<file path="config.mk">
export PLATFORM = asap7
export DESIGN_NAME = io_ctrl_sequencer_flat
export DESIGN_NICKNAME = d
export VERILOG_FILES = /design/src/rtl/io_ctrl_sequencer_pkg.sv /design/src/rtl/io_ctrl_sequencer_if.sv /design/src/rtl/io_ctrl_sequencer_wait_ctr.sv /design/src/rtl/io_ctrl_sequencer.sv /design/src/flat_wrapper.sv
export SDC_FILE = /design/constraint.sdc
export NUM_CORES = 1
export LEC_CHECK = 0
export ABC_AREA = 1
export BUFFER_PORTS_ARGS = -buffer_cell BUFx2_ASAP7_75t_R
export CORE_MARGIN = 1
export CORE_UTILIZATION = 53
export CORNER = BC
export DETAILED_ROUTE_END_ITERATION = 6
export PLACE_DENSITY = 0.93
export SYNTH_ARGS = -nofsm -noshare
export SYNTH_HDL_FRONTEND = slang
export SYNTH_SLANG_ARGS = --single-unit
</file>
<file path="constraint.sdc">
# times in ps, capacitances in fF
create_clock -name Clock -period 300 [get_ports Clock]
set_input_delay 60 -clock Clock [delete_from_list [all_inputs] [get_ports Clock]]
set_output_delay 60 -clock Clock [all_outputs]
set_load 1 [all_outputs]
</file>
<file path="src/rtl/io_ctrl_sequencer_pkg.sv">
// rtl/io_ctrl_sequencer_pkg.sv - opcode, ALU-op and state encodings for the control sequencer
package cpu_ctrl_pkg;

  localparam int OP_W = 5;

  // IR[31:27] opcodes handled by the sequencer
  localparam logic [4:0] OP_ADDI = 5'b01100;
  localparam logic [4:0] OP_ANDI = 5'b01101;
  localparam logic [4:0] OP_ORI  = 5'b01110;
  localparam logic [4:0] OP_IN   = 5'b10110;
  localparam logic [4:0] OP_OUT  = 5'b10111;
  localparam logic [4:0] OP_NOP  = 5'b11010;
  localparam logic [4:0] OP_HALT = 5'b11011;

  // ALU function codes driven on alu_op; zero means pass/none
  localparam logic [4:0] ALU_NONE = 5'b00000;
  localparam logic [4:0] ALU_ADD  = 5'b00011;
  localparam logic [4:0] ALU_AND  = 5'b00101;
  localparam logic [4:0] ALU_OR   = 5'b00110;

  typedef enum logic [3:0] {
    S_RST  = 4'd0,
    T0     = 4'd1,
    T1     = 4'd2,
    T2     = 4'd3,
    T3     = 4'd4,
    T4     = 4'd5,
    T5     = 4'd6,
    S_HALT = 4'd7,
    S_STEP = 4'd8
  } state_t;

  // Instruction class latched when leaving T2; drives the T3..T5 strobes
  typedef enum logic [2:0] {
    K_NOP  = 3'd0,
    K_ADDI = 3'd1,
    K_ANDI = 3'd2,
    K_ORI  = 3'd3,
    K_IN   = 3'd4,
    K_OUT  = 3'd5,
    K_HALT = 3'd6
  } op_kind_t;

  // Unknown opcodes fall back to NOP
  function automatic op_kind_t decode_op(input logic [4:0] op);
    case (op)
      OP_ADDI: return K_ADDI;
      OP_ANDI: return K_ANDI;
      OP_ORI:  return K_ORI;
      OP_IN:   return K_IN;
      OP_OUT:  return K_OUT;
      OP_HALT: return K_HALT;
      default: return K_NOP;
    endcase
  endfunction

endpackage

</file>
<file path="src/rtl/io_ctrl_sequencer_if.sv">
// rtl/io_ctrl_sequencer_if.sv - control strobes between sequencer (master) and data_path (slave)
interface io_ctrl_sequencer_if #(
  parameter int OP_W = 5
);
  logic [OP_W-1:0] ir_op;
  logic            Run;
  logic            PCout, Zlowout, MDRout, Cout, InPortout;
  logic            MARin, PCin, MDRin, IRin, Yin, ZHighin, Zlowin, OutPortin;
  logic            IncPC, Read, Gra, Grb, Rin, Rout, BAOut;
  logic [OP_W-1:0] alu_op;

  modport master (
    input  ir_op,
    output Run,
    output PCout, Zlowout, MDRout, Cout, InPortout,
    output MARin, PCin, MDRin, IRin, Yin, ZHighin, Zlowin, OutPortin,
    output IncPC, Read, Gra, Grb, Rin, Rout, BAOut,
    output alu_op
  );

  modport slave (
    output ir_op,
    input  Run,
    input  PCout, Zlowout, MDRout, Cout, InPortout,
    input  MARin, PCin, MDRin, IRin, Yin, ZHighin, Zlowin, OutPortin,
    input  IncPC, Read, Gra, Grb, Rin, Rout, BAOut,
    input  alu_op
  );
endinterface

</file>
<file path="src/rtl/io_ctrl_sequencer_wait_ctr.sv">
// rtl/io_ctrl_sequencer_wait_ctr.sv - loadable down-counter stretching T1 for memory latency
module ctrl_wait_ctr #(
  parameter int W = 3
) (
  input  logic         i_clk,
  input  logic         i_rst,
  input  logic         i_load,
  input  logic [W-1:0] i_load_val,
  input  logic         i_dec,
  output logic         o_zero
);

  logic [W-1:0] r_count;

  // reload on T1 entry, then count down once per T1 cycle, saturating at zero
  always_ff @(posedge i_clk) begin
    if (i_rst) begin
      r_count <= '0;
    end else if (i_load) begin
      r_count <= i_load_val;
    end else if (i_dec && (r_count != '0)) begin
      r_count <= r_count - 1'b1;
    end
  end

  assign o_zero = (r_count == '0);

endmodule

</file>
<file path="src/rtl/io_ctrl_sequencer.sv">
// rtl/io_ctrl_sequencer.sv - Moore control FSM for data_path; CTRL_SINGLE_STEP_EN adds step input and S_STEP
module io_ctrl_sequencer
  import cpu_ctrl_pkg::*;
#(
  parameter int MEM_WAIT = 1,
  parameter int OP_W     = 5
) (
  input  logic Clock,
  input  logic clear,
`ifdef CTRL_SINGLE_STEP_EN
  input  logic step,
`endif
  io_ctrl_sequencer_if.master bus
);

  localparam int CW = 3;
  localparam logic [CW-1:0] W_MEM_WAIT = CW'(MEM_WAIT);

  // where the FSM goes once an instruction has finished
`ifdef CTRL_SINGLE_STEP_EN
  localparam state_t ST_AFTER = S_STEP;
`else
  localparam state_t ST_AFTER = T0;
`endif

  state_t   r_state;
  state_t   w_next;
  op_kind_t r_kind;
  op_kind_t w_kind_next;
  logic     w_wait_zero;
  logic     w_step_go;

  ctrl_wait_ctr #(
    .W (CW)
  ) u_wait_ctr (
    .i_clk      (Clock),
    .i_rst      (clear),
    .i_load     (r_state == T0),
    .i_load_val (W_MEM_WAIT),
    .i_dec      (r_state == T1),
    .o_zero     (w_wait_zero)
  );

`ifdef CTRL_SINGLE_STEP_EN
  logic r_step_d;

  // previous step level, so a held step releases only one instruction
  always_ff @(posedge Clock) begin
    if (clear) begin
      r_step_d <= 1'b0;
    end else begin
      r_step_d <= step;
    end
  end

  assign w_step_go = step && !r_step_d;
`else
  assign w_step_go = 1'b1;
`endif

  // state and latched instruction class; clear aborts any instruction in flight
  always_ff @(posedge Clock) begin
    if (clear) begin
      r_state <= S_RST;
      r_kind  <= K_NOP;
    end else begin
      r_state <= w_next;
      r_kind  <= w_kind_next;
    end
  end

  // next-state decode; ir_op is only looked at on the edge that leaves T2
  always_comb begin
    w_next      = r_state;
    w_kind_next = r_kind;
    case (r_state)
      S_RST: w_next = T0;
      T0:    w_next = T1;
      T1:    if (w_wait_zero) w_next = T2;
      T2: begin
        w_kind_next = decode_op(bus.ir_op[4:0]);
        case (w_kind_next)
          K_NOP:   w_next = ST_AFTER;
          K_HALT:  w_next = S_HALT;
          default: w_next = T3;
        endcase
      end
      T3:     w_next = ((r_kind == K_IN) || (r_kind == K_OUT)) ? ST_AFTER : T4;
      T4:     w_next = T5;
      T5:     w_next = ST_AFTER;
      S_HALT: w_next = S_HALT;
      S_STEP: if (w_step_go) w_next = T0;
      default: w_next = S_RST;
    endcase
  end

  // Moore strobes decoded from registered state, class and wait count only
  always_comb begin
    bus.Run       = 1'b0;
    bus.PCout     = 1'b0;
    bus.Zlowout   = 1'b0;
    bus.MDRout    = 1'b0;
    bus.Cout      = 1'b0;
    bus.InPortout = 1'b0;
    bus.MARin     = 1'b0;
    bus.PCin      = 1'b0;
    bus.MDRin     = 1'b0;
    bus.IRin      = 1'b0;
    bus.Yin       = 1'b0;
    bus.ZHighin   = 1'b0;
    bus.Zlowin    = 1'b0;
    bus.OutPortin = 1'b0;
    bus.IncPC     = 1'b0;
    bus.Read      = 1'b0;
    bus.Gra       = 1'b0;
    bus.Grb       = 1'b0;
    bus.Rin       = 1'b0;
    bus.Rout      = 1'b0;
    bus.BAOut     = 1'b0;
    bus.alu_op    = OP_W'(ALU_NONE);
    case (r_state)
      T0: begin
        bus.Run     = 1'b1;
        bus.PCout   = 1'b1;
        bus.MARin   = 1'b1;
        bus.IncPC   = 1'b1;
        bus.ZHighin = 1'b1;
        bus.Zlowin  = 1'b1;
      end
      T1: begin
        bus.Run     = 1'b1;
        bus.Zlowout = 1'b1;
        bus.Read    = 1'b1;
        bus.MDRin   = 1'b1;
        bus.PCin    = w_wait_zero;
      end
      T2: begin
        bus.Run    = 1'b1;
        bus.MDRout = 1'b1;
        bus.IRin   = 1'b1;
      end
      T3: begin
        bus.Run = 1'b1;
        case (r_kind)
          K_IN: begin
            bus.InPortout = 1'b1;
            bus.Gra       = 1'b1;
            bus.Rin       = 1'b1;
          end
          K_OUT: begin
            bus.Gra       = 1'b1;
            bus.Rout      = 1'b1;
            bus.OutPortin = 1'b1;
          end
          default: begin
            bus.Grb   = 1'b1;
            bus.BAOut = 1'b1;
            bus.Rout  = 1'b1;
            bus.Yin   = 1'b1;
          end
        endcase
      end
      T4: begin
        bus.Run     = 1'b1;
        bus.Cout    = 1'b1;
        bus.ZHighin = 1'b1;
        bus.Zlowin  = 1'b1;
        case (r_kind)
          K_ANDI:  bus.alu_op = OP_W'(ALU_AND);
          K_ORI:   bus.alu_op = OP_W'(ALU_OR);
          default: bus.alu_op = OP_W'(ALU_ADD);
        endcase
      end
      T5: begin
        bus.Run     = 1'b1;
        bus.Zlowout = 1'b1;
        bus.Gra     = 1'b1;
        bus.Rin     = 1'b1;
      end
      S_STEP: bus.Run = 1'b1;
      default: ;
    endcase
  end

endmodule

</file>
<file path="src/flat_wrapper.sv">
// flat-port wrapper written by rule: the top's interface ports become plain ports
module io_ctrl_sequencer_flat import cpu_ctrl_pkg::*;
#(
  parameter int MEM_WAIT = 1,
  parameter int OP_W     = 5
)
  (Clock, clear, bus_ir_op, bus_Run, bus_PCout, bus_Zlowout, bus_MDRout, bus_Cout, bus_InPortout, bus_MARin, bus_PCin, bus_MDRin, bus_IRin, bus_Yin, bus_ZHighin, bus_Zlowin, bus_OutPortin, bus_IncPC, bus_Read, bus_Gra, bus_Grb, bus_Rin, bus_Rout, bus_BAOut, bus_alu_op);
  io_ctrl_sequencer_if #(.OP_W(OP_W)) bus_i ();
  input  logic Clock;
  input  logic clear;
  input wire logic [$bits(bus_i.ir_op)-1:0] bus_ir_op;
  output wire logic [$bits(bus_i.Run)-1:0] bus_Run;
  output wire logic [$bits(bus_i.PCout)-1:0] bus_PCout;
  output wire logic [$bits(bus_i.Zlowout)-1:0] bus_Zlowout;
  output wire logic [$bits(bus_i.MDRout)-1:0] bus_MDRout;
  output wire logic [$bits(bus_i.Cout)-1:0] bus_Cout;
  output wire logic [$bits(bus_i.InPortout)-1:0] bus_InPortout;
  output wire logic [$bits(bus_i.MARin)-1:0] bus_MARin;
  output wire logic [$bits(bus_i.PCin)-1:0] bus_PCin;
  output wire logic [$bits(bus_i.MDRin)-1:0] bus_MDRin;
  output wire logic [$bits(bus_i.IRin)-1:0] bus_IRin;
  output wire logic [$bits(bus_i.Yin)-1:0] bus_Yin;
  output wire logic [$bits(bus_i.ZHighin)-1:0] bus_ZHighin;
  output wire logic [$bits(bus_i.Zlowin)-1:0] bus_Zlowin;
  output wire logic [$bits(bus_i.OutPortin)-1:0] bus_OutPortin;
  output wire logic [$bits(bus_i.IncPC)-1:0] bus_IncPC;
  output wire logic [$bits(bus_i.Read)-1:0] bus_Read;
  output wire logic [$bits(bus_i.Gra)-1:0] bus_Gra;
  output wire logic [$bits(bus_i.Grb)-1:0] bus_Grb;
  output wire logic [$bits(bus_i.Rin)-1:0] bus_Rin;
  output wire logic [$bits(bus_i.Rout)-1:0] bus_Rout;
  output wire logic [$bits(bus_i.BAOut)-1:0] bus_BAOut;
  output wire logic [$bits(bus_i.alu_op)-1:0] bus_alu_op;
  assign bus_i.ir_op = bus_ir_op;
  assign bus_Run = bus_i.Run;
  assign bus_PCout = bus_i.PCout;
  assign bus_Zlowout = bus_i.Zlowout;
  assign bus_MDRout = bus_i.MDRout;
  assign bus_Cout = bus_i.Cout;
  assign bus_InPortout = bus_i.InPortout;
  assign bus_MARin = bus_i.MARin;
  assign bus_PCin = bus_i.PCin;
  assign bus_MDRin = bus_i.MDRin;
  assign bus_IRin = bus_i.IRin;
  assign bus_Yin = bus_i.Yin;
  assign bus_ZHighin = bus_i.ZHighin;
  assign bus_Zlowin = bus_i.Zlowin;
  assign bus_OutPortin = bus_i.OutPortin;
  assign bus_IncPC = bus_i.IncPC;
  assign bus_Read = bus_i.Read;
  assign bus_Gra = bus_i.Gra;
  assign bus_Grb = bus_i.Grb;
  assign bus_Rin = bus_i.Rin;
  assign bus_Rout = bus_i.Rout;
  assign bus_BAOut = bus_i.BAOut;
  assign bus_alu_op = bus_i.alu_op;
  io_ctrl_sequencer #(.MEM_WAIT(MEM_WAIT), .OP_W(OP_W)) u_core (.Clock(Clock), .clear(clear), .bus(bus_i));
endmodule
</file>
==> results.tsv, run 1 <==
stage	metric	value	unit
power	p_leak	8.67	nW
die	row_count	16	
cts	cts_root_buf	BUFx2	
cells_and_area	fill_cells	133	
place	io_buffers	30	
cells_and_area	area_growth	20.9	%
setup_path	path_cells	AND3x1 > OA21x2 > AO21x1 > BUFx2	
min_path	min_path_type	reg2reg	
synth	syn_avg_cell_area	0.114	um^2
sta	final.setup_skew	1.35	ps
synth	synth_flop_cell	DFFHQNx1	
setup_path	worst_ep_required_time	240	ps
sta	relSlewSlack	77.3	%
sta	hold_ws	40.9	ps
synth	synthArstFlopShare	0	%
cts	ctsHoldBuffers	0	
drt	first_iter_violations	22	
drt	viasPerCell	5.23	
drt	drt-total-wl	201	um
synth	ys_types	27	
setup_path	critPathKind	reg2out	
cells_and_area	final_net_count	131	
die	ios	33	
drt	route.detailed.drc	0	
setup_path	start_kind	flop	
cts	clock_latency	29	ps
power	p_switching	58.2	uW
synth	syn_area	11.4	um^2
setup_path	crit_family	flip-flops	
synth	synth_area_leaders	DFFHQNx1 23%, NOR2x1 8.5%, AOI21x1 7.2%	
die	fp.coreArea	19.8	um^2
global_routing	grt_max_degree	9	
drt	first_pass_iters	2	
synth	netlist_instances	100	
sta	finalSetupTns	0	ps
global_routing	grt_pass1_wl	340	um
die	die_w	6.63	um
synth	yosysTopAreaCellShare	23.1	%
setup_path	worstPathBufferInverterCount	1	
place	gp_congestion	0.487	
sta	setup_viol	0	
power	p_seq_share	39.8	%
cts	cts.sinks	9	
synth	yosysMostFrequentCell	NOR2x1	
synth	yosys-top-cells-count	11 x NOR2x1, 10 x BUFx2, 9 x DFFHQNx1	
drt	wl_m2	69	um
sta	rsz0062_at_grt	false	
setup_path	cp-startpoint	u_core.r_state[0]	
cells_and_area	drive_gt1_share	48.8	%
setup_path	slowest_stage	DFFHQNx1	
cts	cts_tree	built	
drt	wl_per_cell	1.30	um
die	dieArea	44.0	um^2
setup_path	worstSetupEndpointType	output pin	
global_routing	grt_pass1_vias	825	
drt	wl_m3	94	um
power	p_per_area	11300	mW/mm^2
setup_path	r2r_start	u_core.r_state[0]	
cts	cts-resized-gates	0	
cts	cts_setup_buffers	0	
power	p_sw_share	37.6	%
min_path	min_from	u_core.u_wait_ctr.r_count[2]	
cells_and_area	num_antenna_cells	0	
sta	fmax	4210	MHz
drt	top_layer	M5	
cts	path_clk_slew	14	ps
cts	cts.htree.levels	1	
synth	synth.yosys.seq_area_share	23.1	%
sta	fin_crit	237	ps
place	place_hpwl	180	um
global_routing	grt_use_total	6.20	%
sta	worstMarginPinSlew	72.6	ps
drt	final_antenna_net_count	0	
power	power_frac_clock	22.1	%
sta	setup_slack	62.7	ps
setup_path	slowest_delay	67	ps
setup_path	cp_max_fo	8	
synth	ys_ff_latch	9	
die	die_y	6.63	um
synth	yosysTopAreaCell	DFFHQNx1	
drt	via_count	811	
cts	cts_buffer_depth	2	
synth	yosysWarnings	1	
power	p_total	155	uW
setup_path	crit_arrival	177	ps
die	initial_core_util	57.4	%
cts	cts_buffers	3	
power	p_int	96.5	uW
power	pwr-share-comb	38.2	%
status	status	finished clean	
global_routing	grt_overflow	0	
sta	finalCritPeriodShare	79.1	%
power	vdd_drop_max	3.10	mV
sta	final_max_slew_viol_count	0	
place	dp_slack	95.6	ps
sta	hold_viol_final	0	
run	maxCapViolCount	0	
drt	route.m4.wl	23	um
## cells by family (layout without fill, tap and decap cells)
| group | after synthesis | in the layout | share of synthesized area, % |
|---|---|---|---|
| simple gates | 39 | 39 | 35.6 |
| xor+xnor | 1 | 1 | 1.41 |
| buf+inv | 26 | 48 | 16.5 |
| flops | 9 | 9 | 23.1 |
| compound gates | 24 | 24 | 22.9 |
| other cells | 1 | 2 | 0.385 |
## power groups by stage
stage               sequential (mW)  clock, mW  combinational [mW]
detailed placement           0.0630          0              0.0594
floorplan                    0.0577          0              0.0575
CTS                          0.0615     0.0346              0.0596
global placement             0.0628          0              0.0584
global route                 0.0621     0.0361              0.0618
finish                       0.0615     0.0342              0.0591
## area by class of cell
cell class	count	area (um^2)	area share (%)
Sequential cell	9	2.62	19.1
Inverter	14	0.802	5.83
Tap cell	32	0.933	6.79
Timing Repair Buffer	30	2.19	15.9
Multi-Input combinational cell	64	6.82	49.6
Clock buffer	4	0.292	2.12
Tie cell	2	0.0875	0.636
## state kept, by name, summed over array words and instances, names as in the netlist
signal and count:
u_core.r_kind 3, u_core.r_state 3, u_core.u_wait_ctr.r_count 3
## stage by stage
| step | cell area (um^2) | instances | utilization [%] |
|---|---|---|---|
| after floorplan | 11.4 | 101 | - |
| after global placement | 13.5 | 151 | 67.9 |
| after detailed placement | 13.5 | 151 | 67.9 |
| after CTS | 13.7 | 155 | 69.3 |
| after global routing | 13.7 | 155 | 69.3 |
| final | 13.7 | 155 | 69.3 |
## layer usage
| metal | GRT usage (%) | up-vias |
|---|---|---|
| M4 | 2.65 | 15 |
| M3 | 12.4 | 48 |
| M7 | 0 | - |
| M2 | 11.5 | 396 |
| M1 | - | 352 |
| M5 | 4.02 | 0 |
| M6 | 0 | 0 |
## worst reg2reg max path, stage by stage, from the launching register on
cell and delay [ps]:
DFFHQNx1 67, INVx5 11, NAND2x2 16, NOR2x2 21, INVx5 12, NOR2x2 12
AOI211x1 11
## worst paths after layout
path	to	slack (ps)	depth (start not counted)
worst min register to register	u_core.u_wait_ctr.r_count[2]	41	1
worst min-delay path	u_core.u_wait_ctr.r_count[2]	41	1
worst max register to register	u_core.r_state[1]	138	6
worst max-delay path	bus_Rout	63	4
## cell usage in the layout (no fill, tap or decap), types with 2 or more instances in the layout
cell type,instances
INVx1,8
OA21x2,5
NAND2x1,6
NAND2x2,2
BUFx2,34
INVx5,2
DFFHQNx1,9
AND3x1,5
TIELOx1,2
OAI21x1,4
AO21x1,6
NOR2x2,4
AND2x2,5
INVx2,3
AOI21x1,7
NAND3x1,2
NOR2x1,11
No activity file was read; power rests on OpenSTA's default activity.
==> run 2: changes to the inputs <==
Settings changed: ABC_AREA 1 to 0, CORE_UTILIZATION 53 to 49, PLACE_DENSITY 0.93 to 0.88.
Clock period 300 ps to 243 ps, I/O delays scaled along.
==> results.tsv, run 2 <==
stage	metric	value	unit
global_routing	grt_pass1_vias	897	
cells_and_area	drive_gt1_share	50.0	%
global_routing	grt_max_degree	11	
cells_and_area	layout_commonest_cell	BUFx2	
synth	synthArstFlopShare	0	%
cts	cts_buffer_depth	2	
setup_path	start_kind	flop	
synth	ys_types	27	
sta	fmax	4250	MHz
cts	clock_latency	28	ps
sta	worstMarginPinSlew	55.9	ps
power	p_seq_share	42.7	%
power	pwr-share-comb	31.4	%
cts	cts-resized-gates	0	
power	p_total	159	uW
synth	yosys-top-cells-count	14 x INVx1, 13 x AND3x1, 10 x BUFx2	
drt	drt-total-wl	203	um
power	p_leak	8.68	nW
setup_path	worstSetupEndpointType	output pin	
power	power_frac_clock	25.9	%
setup_path	slowest_delay	56	ps
synth	synth_flop_cell	DFFHQNx1	
sta	hold_viol_final	0	
die	ios	33	
sta	finalCritPeriodShare	96.9	%
synth	yosysTopAreaCellShare	24.9	%
die	fp.coreArea	19.8	um^2
setup_path	crit_arrival	187	ps
setup_path	worst_ep_required_time	194	ps
cells_and_area	num_antenna_cells	0	
power	vdd_drop_max	4.45	mV
cells_and_area	fin_cells	154	
min_path	min_path_type	in2reg	
synth	netlist_instances	100	
place	gp_congestion	0.476	
drt	wl_per_cell	1.32	um
synth	yosysWarnings	1	
die	die_y	6.63	um
setup_path	cp_max_fo	8	
sta	setup_viol	0	
place	io_buffers	30	
setup_path	crit_top_cell	AND3x1	
cts	path_clk_slew	13	ps
cts	ctsHoldBuffers	0	
global_routing	grt_pass1_wl	333	um
drt	route.detailed.drc	0	
cts	cts_tree	built	
cells_and_area	register_area	2.62	um^2
die	die_w	6.63	um
cells_and_area	final_util	65.1	%
place	place_hpwl	178	um
global_routing	grt_use_total	5.92	%
cells_and_area	final_net_count	130	
synth	syn_avg_cell_area	0.105	um^2
cts	cts_setup_buffers	0	
sta	rsz0062_at_grt	false	
die	row_count	16	
setup_path	critPathKind	reg2out	
sta	finalSetupTns	0	ps
drt	final_antenna_net_count	0	
cells_and_area	fill_cells	127	
sta	final_max_slew_viol_count	0	
drt	wl_m3	98	um
cts	cts_buffers	3	
cts	cts_root_buf	BUFx2	
sta	relSlewSlack	82.5	%
power	p_per_area	12300	mW/mm^2
status	status	finished clean	
synth	synth.yosys.seq_area_share	24.9	%
drt	viasPerCell	5.84	
run	maxCapViolCount	0	
power	p_sw_share	31.8	%
cts	cts.sinks	9	
drt	first_pass_iters	2	
drt	via_count	899	
cells_and_area	largest_registers	u_core.r_kind (3), u_core.r_state (3), u_core.u_wait_ctr.r_count (3)	
synth	ys_ff_latch	9	
synth	yosysTopAreaCell	DFFHQNx1	
global_routing	grt_overflow	0	
power	p_switching	50.5	uW
setup_path	path_cells	INVx4 > AND3x1 > AND3x1 > AO32x1 > BUFx2	
cts	cts.htree.levels	1	
cells_and_area	multi_input_area	5.92	um^2
die	dieArea	44.0	um^2
synth	synth_area_leaders	DFFHQNx1 25%, AND3x1 11%, OA21x2 7.8%	
drt	route.m4.wl	26	um
synth	syn_area	10.5	um^2
drt	first_iter_violations	19	
sta	final.setup_skew	1.52	ps
die	initial_core_util	53.1	%
drt	wl_m2	66	um
place	placedCellCount	150	
sta	fin_crit	235	ps
synth	yosysMostFrequentCell	INVx1	
cells_and_area	area_growth	22.6	%
power	p_int	108	uW
setup_path	slowest_stage	DFFHQNx1	
cells_and_area	most-common-layout-cells	34 x BUFx2, 14 x INVx1, 13 x AND3x1	
[run 2: layout make-up]
type	count	share of cell area, %
Sequential cell	9	20.3
Multi-Input combinational cell	60	45.9
Tap cell	32	7.23
Inverter	17	6.67
Clock buffer	4	2.26
Tie cell	2	0.678
Timing Repair Buffer	30	16.9
[run 2: cell families after synthesis]
logic type	count (synthesis)	synth area share [%]
AO/OA/AOI/OAI	24	24.5
AND/OR/NAND/NOR	35	30.2
XOR/XNOR	1	1.52
buffers and inverters	30	18.4
flip-flops	9	24.9
other	1	0.416
[run 2: power groups by stage]
stage               Sequential (mW)  Clock (mW)  Combinational [mW]
floorplan                    0.0656           0              0.0458
global placement             0.0696           0              0.0496
detailed placement           0.0697           0              0.0502
CTS                          0.0679      0.0414              0.0504
global route                 0.0683      0.0430              0.0524
finish                       0.0679      0.0412              0.0499
[run 2: worst paths after layout]
check	startpoint	end	slack (ps)	depth (start not counted)
max	u_core.r_state[2]	bus_Rin	8	5
max reg2reg	u_core.r_state[2]	u_core.r_kind[0]	83	5
min reg2reg	u_core.u_wait_ctr.r_count[2]	u_core.u_wait_ctr.r_count[2]	48	2
min	clear	u_core.u_wait_ctr.r_count[1]	44	3
[run 2: per-stage QoR]
stage | hold slack [ps] | setup WS [ps] | cell area, um^2
after floorplan | 44.6 | 61.3 | 10.6
after global placement | 46.3 | 45.4 | 12.6
after detailed placement | 47.2 | 40.5 | 12.6
after CTS | 44.2 | 7.81 | 12.9
after global routing | 44.5 | 2.78 | 12.9
final | 43.8 | 7.54 | 12.9
[run 2: layer usage]
metal  up-vias  part of all wire [%]  track usage, %
M1         372                     -               -
M5           0                   5.4            3.61
M6           0                     0               0
M7           -                     0               0
M3          57                    48            12.6
M4          15                    13            2.75
M2         455                    33            10.0
[run 2: worst max-delay path, delay by kind of cell (launching register included)]
family / cells / cell delay (ps)
AO/OA/AOI/OAI: 1 / 23
buffers and inverters: 2 / 30
flip-flops: 1 / 56
AND/OR/NAND/NOR: 2 / 49
==> run 3: changes to the inputs <==
Settings changed: GPL_TIMING_DRIVEN from default to 0, PLACE_DENSITY 0.88 to 0.9, SYNTH_HIERARCHICAL from default to 1, SYNTH_MINIMUM_KEEP_SIZE from default to 0.
==> results.tsv, run 3 <==
stage	metric	value	unit
status	status	finished clean	
synth	synth_area_leaders	DFFHQNx1 24%, OA211x2 9.6%, AND3x1 8.0%	
synth	ys_types	27	
synth	synth-compound-area-share	27.9	%
synth	yosysWarnings	34	
place	placedCellCount	168	
setup_path	rr_endpoint	u_core/u_wait_ctr/r_count[0]	
die	row_count	17	
die	initial_core_util	50.9	%
drt	first_iter_violations	19	
cells_and_area	most-common-layout-cells	43 x BUFx2, 16 x INVx1, 10 x AND3x1	
cts	clock_latency	28	ps
cts	ctsHoldBuffers	0	
drt	route.detailed.drc	0	
run	maxCapViolCount	0	
synth	netlist_instances	101	
drt	wl_m3	104	um
cells_and_area	num_antenna_cells	0	
sta	setup_viol	0	
power	p_leak	9.92	nW
synth	yosysMostFrequentCell	INVx1	
global_routing	grt_overflow	0	
sta	finalCritPeriodShare	90.4	%
die	fp.coreArea	21.6	um^2
drt	top_layer	M5	
cells_and_area	layout_commonest_cell	BUFx2	
power	p_total	209	uW
setup_path	r2r_start	u_core/r_state[0]	
cts	cts_buffers	3	
synth	yosys.area_share.simple	26.7	%
power	vdd_drop_max	4.80	mV
cts	cts.htree.levels	1	
drt	first_pass_iters	3	
setup_path	ff2ff_path_depth	6	
cells_and_area	largest_registers	u_core/r_kind (3), u_core/r_state (3), u_core/u_wait_ctr/r_count (3)	
setup_path	cp-startpoint	u_core/r_state[0]	
drt	route.m4.wl	23	um
sta	fin_crit	220	ps
cts	cts_setup_buffers	0	
sta	finalSetupTns	0	ps
synth	yosys-top-cells-count	16 x INVx1, 10 x AND3x1, 9 x BUFx2, 9 x DFFHQNx1, 9 x OA211x2	
setup_path	crit_end	bus_PCout	
setup_path	cp_max_fo	8	
cts	cts_tree	built	
setup_path	worstSetupEndpointType	output pin	
cells_and_area	fill_cells	127	
sta	relSlewSlack	86.5	%
sta	rsz0062_at_grt	false	
sta	hold_viol_final	0	
drt	drt-total-wl	209	um
synth	synth.yosys.seq_area_share	23.9	%
synth	yosysTopAreaCell	DFFHQNx1	
setup_path	crit_top_cell	BUFx2	
setup_path	crit_arrival	171	ps
drt	wl_per_cell	1.22	um
global_routing	grt_pass1_vias	912	
setup_path	slowest_delay	38	ps
cells_and_area	multi_input_area	6.15	um^2
die	die_y	6.73	um
drt	via_count	919	
synth	synth_comb_area_leader	compound AO/OA/AOI/OAI gates	
synth	yosysTopAreaCellShare	23.9	%
cts	cts_root_buf	BUFx2	
cells_and_area	register_area	2.62	um^2
place	io_buffers	30	
synth	syn_avg_cell_area	0.109	um^2
sta	fmax	4550	MHz
drt	viasPerCell	5.34	
setup_path	worst_ep_required_time	194	ps
setup_path	path_cells	BUFx3 > INVx1 > AND3x1 > BUFx2 > BUFx2	
global_routing	grt_use_total	6.10	%
cells_and_area	fin_cells	172	
setup_path	slowest_stage	AND3x1	
sta	final_max_slew_viol_count	0	
synth	synth_flop_cell	DFFHQNx1	
sta	hold_ws	30.9	ps
min_path	min_path_type	in2reg	
setup_path	start_kind	flop	
min_path	min_from	clear	
cells_and_area	final_util	67.6	%
setup_path	critPathKind	reg2out	
cts	path_clk_slew	14	ps
setup_path	r2r_slack	72	ps
synth	ys_ff_latch	9	
synth	synthArstFlopShare	0	%
die	dieArea	45.3	um^2
drt	final_antenna_net_count	0	
place	place_hpwl	184	um
synth	synthXorXnorAreaFrac	1.46	%
synth	synth_fa_ha_area_share	0	%
die	ios	33	
sta	worstMarginPinSlew	43.2	ps
global_routing	grt_max_degree	9	
die	die_w	6.73	um
cts	cts_buffer_depth	2	
sta	final.setup_skew	1.46	ps
synth	syn_area	11.0	um^2
cts	cts-resized-gates	0	
global_routing	grt_pass1_wl	353	um
cells_and_area	final_net_count	146	
drt	wl_m2	66	um
cells_and_area	area_growth	32.8	%
cells_and_area	drive_gt1_share	55.8	%
power	p_per_area	14300	mW/mm^2
cts	cts.sinks	9	
place	gp_congestion	0.467	
## run 3: cell count changes in the layout (fill, tap and decap cells not counted), moves of 3 or more
| cell | delta |
|---|---|
| AND3x1 | -3 |
| NAND2x1 | +3 |
| OA211x2 | +3 |
| OR3x1 | -3 |
| AND2x2 | -3 |
| BUFx2 | +9 |
## run 3: worst min path at each step
| stage | end | slack, ps | cells after the start |
|---|---|---|---|
| floorplan | u_core/u_wait_ctr/r_count[2] | 43 | 1 |
| global placement | u_core/u_wait_ctr/r_count[2] | 49 | 2 |
| detailed placement | u_core/u_wait_ctr/r_count[2] | 50 | 2 |
| CTS | u_core/u_wait_ctr/r_count[2] | 31 | 2 |
| global route | u_core/u_wait_ctr/r_count[2] | 31 | 2 |
| finish | u_core/u_wait_ctr/r_count[2] | 31 | 2 |
## run 3: critical path: cells and delay by family, from the launching register on
| kind | cells | cell delay [ps] |
|---|---|---|
| and+or+nand+nor | 1 | 38 |
| DFF | 1 | 35 |
| buffers and inverters | 4 | 69 |
## run 3: cell families after synthesis
kind of cell	count (synthesis)
AO/OA/AOI/OAI	27
XOR/XNOR	1
buffers and inverters	32
flip-flops	9
other	2
AND/OR/NAND/NOR	30
## run 3: stage by stage
step,instance area [um^2],setup WS [ps]
floorplan,11.1,73.2
finish,14.6,23.2
global placement,14.3,56.1
global route,14.6,14.5
detailed placement,14.3,55.4
CTS,14.6,22.9
## run 3: cell type report
type                       count  area share [%]
buffer                        13            7.70
inverter                      19            6.80
tie                            5            1.50
timing repair buffer          30            15.0
tap                           34            6.80
sequential                     9            18.0
multi-input combinational     58            42.2
clock buffer                   4            2.00
## run 3: power breakdown
part           leakage [nW]  switching, mW  internal [mW]
combinational          8.28         0.0434         0.0502
sequential             1.46        0.00615         0.0669
clock                 0.174         0.0202         0.0218
total                  9.92         0.0698          0.139
## run 3: per-layer routing
metal  GRT usage [%]  vias to the layer above
M5              3.38                        0
M3              12.7                       51
M1                 -                      395
M2              11.3                      455
M6                 0                        0
M4              2.33                       18
M7                 0                        -
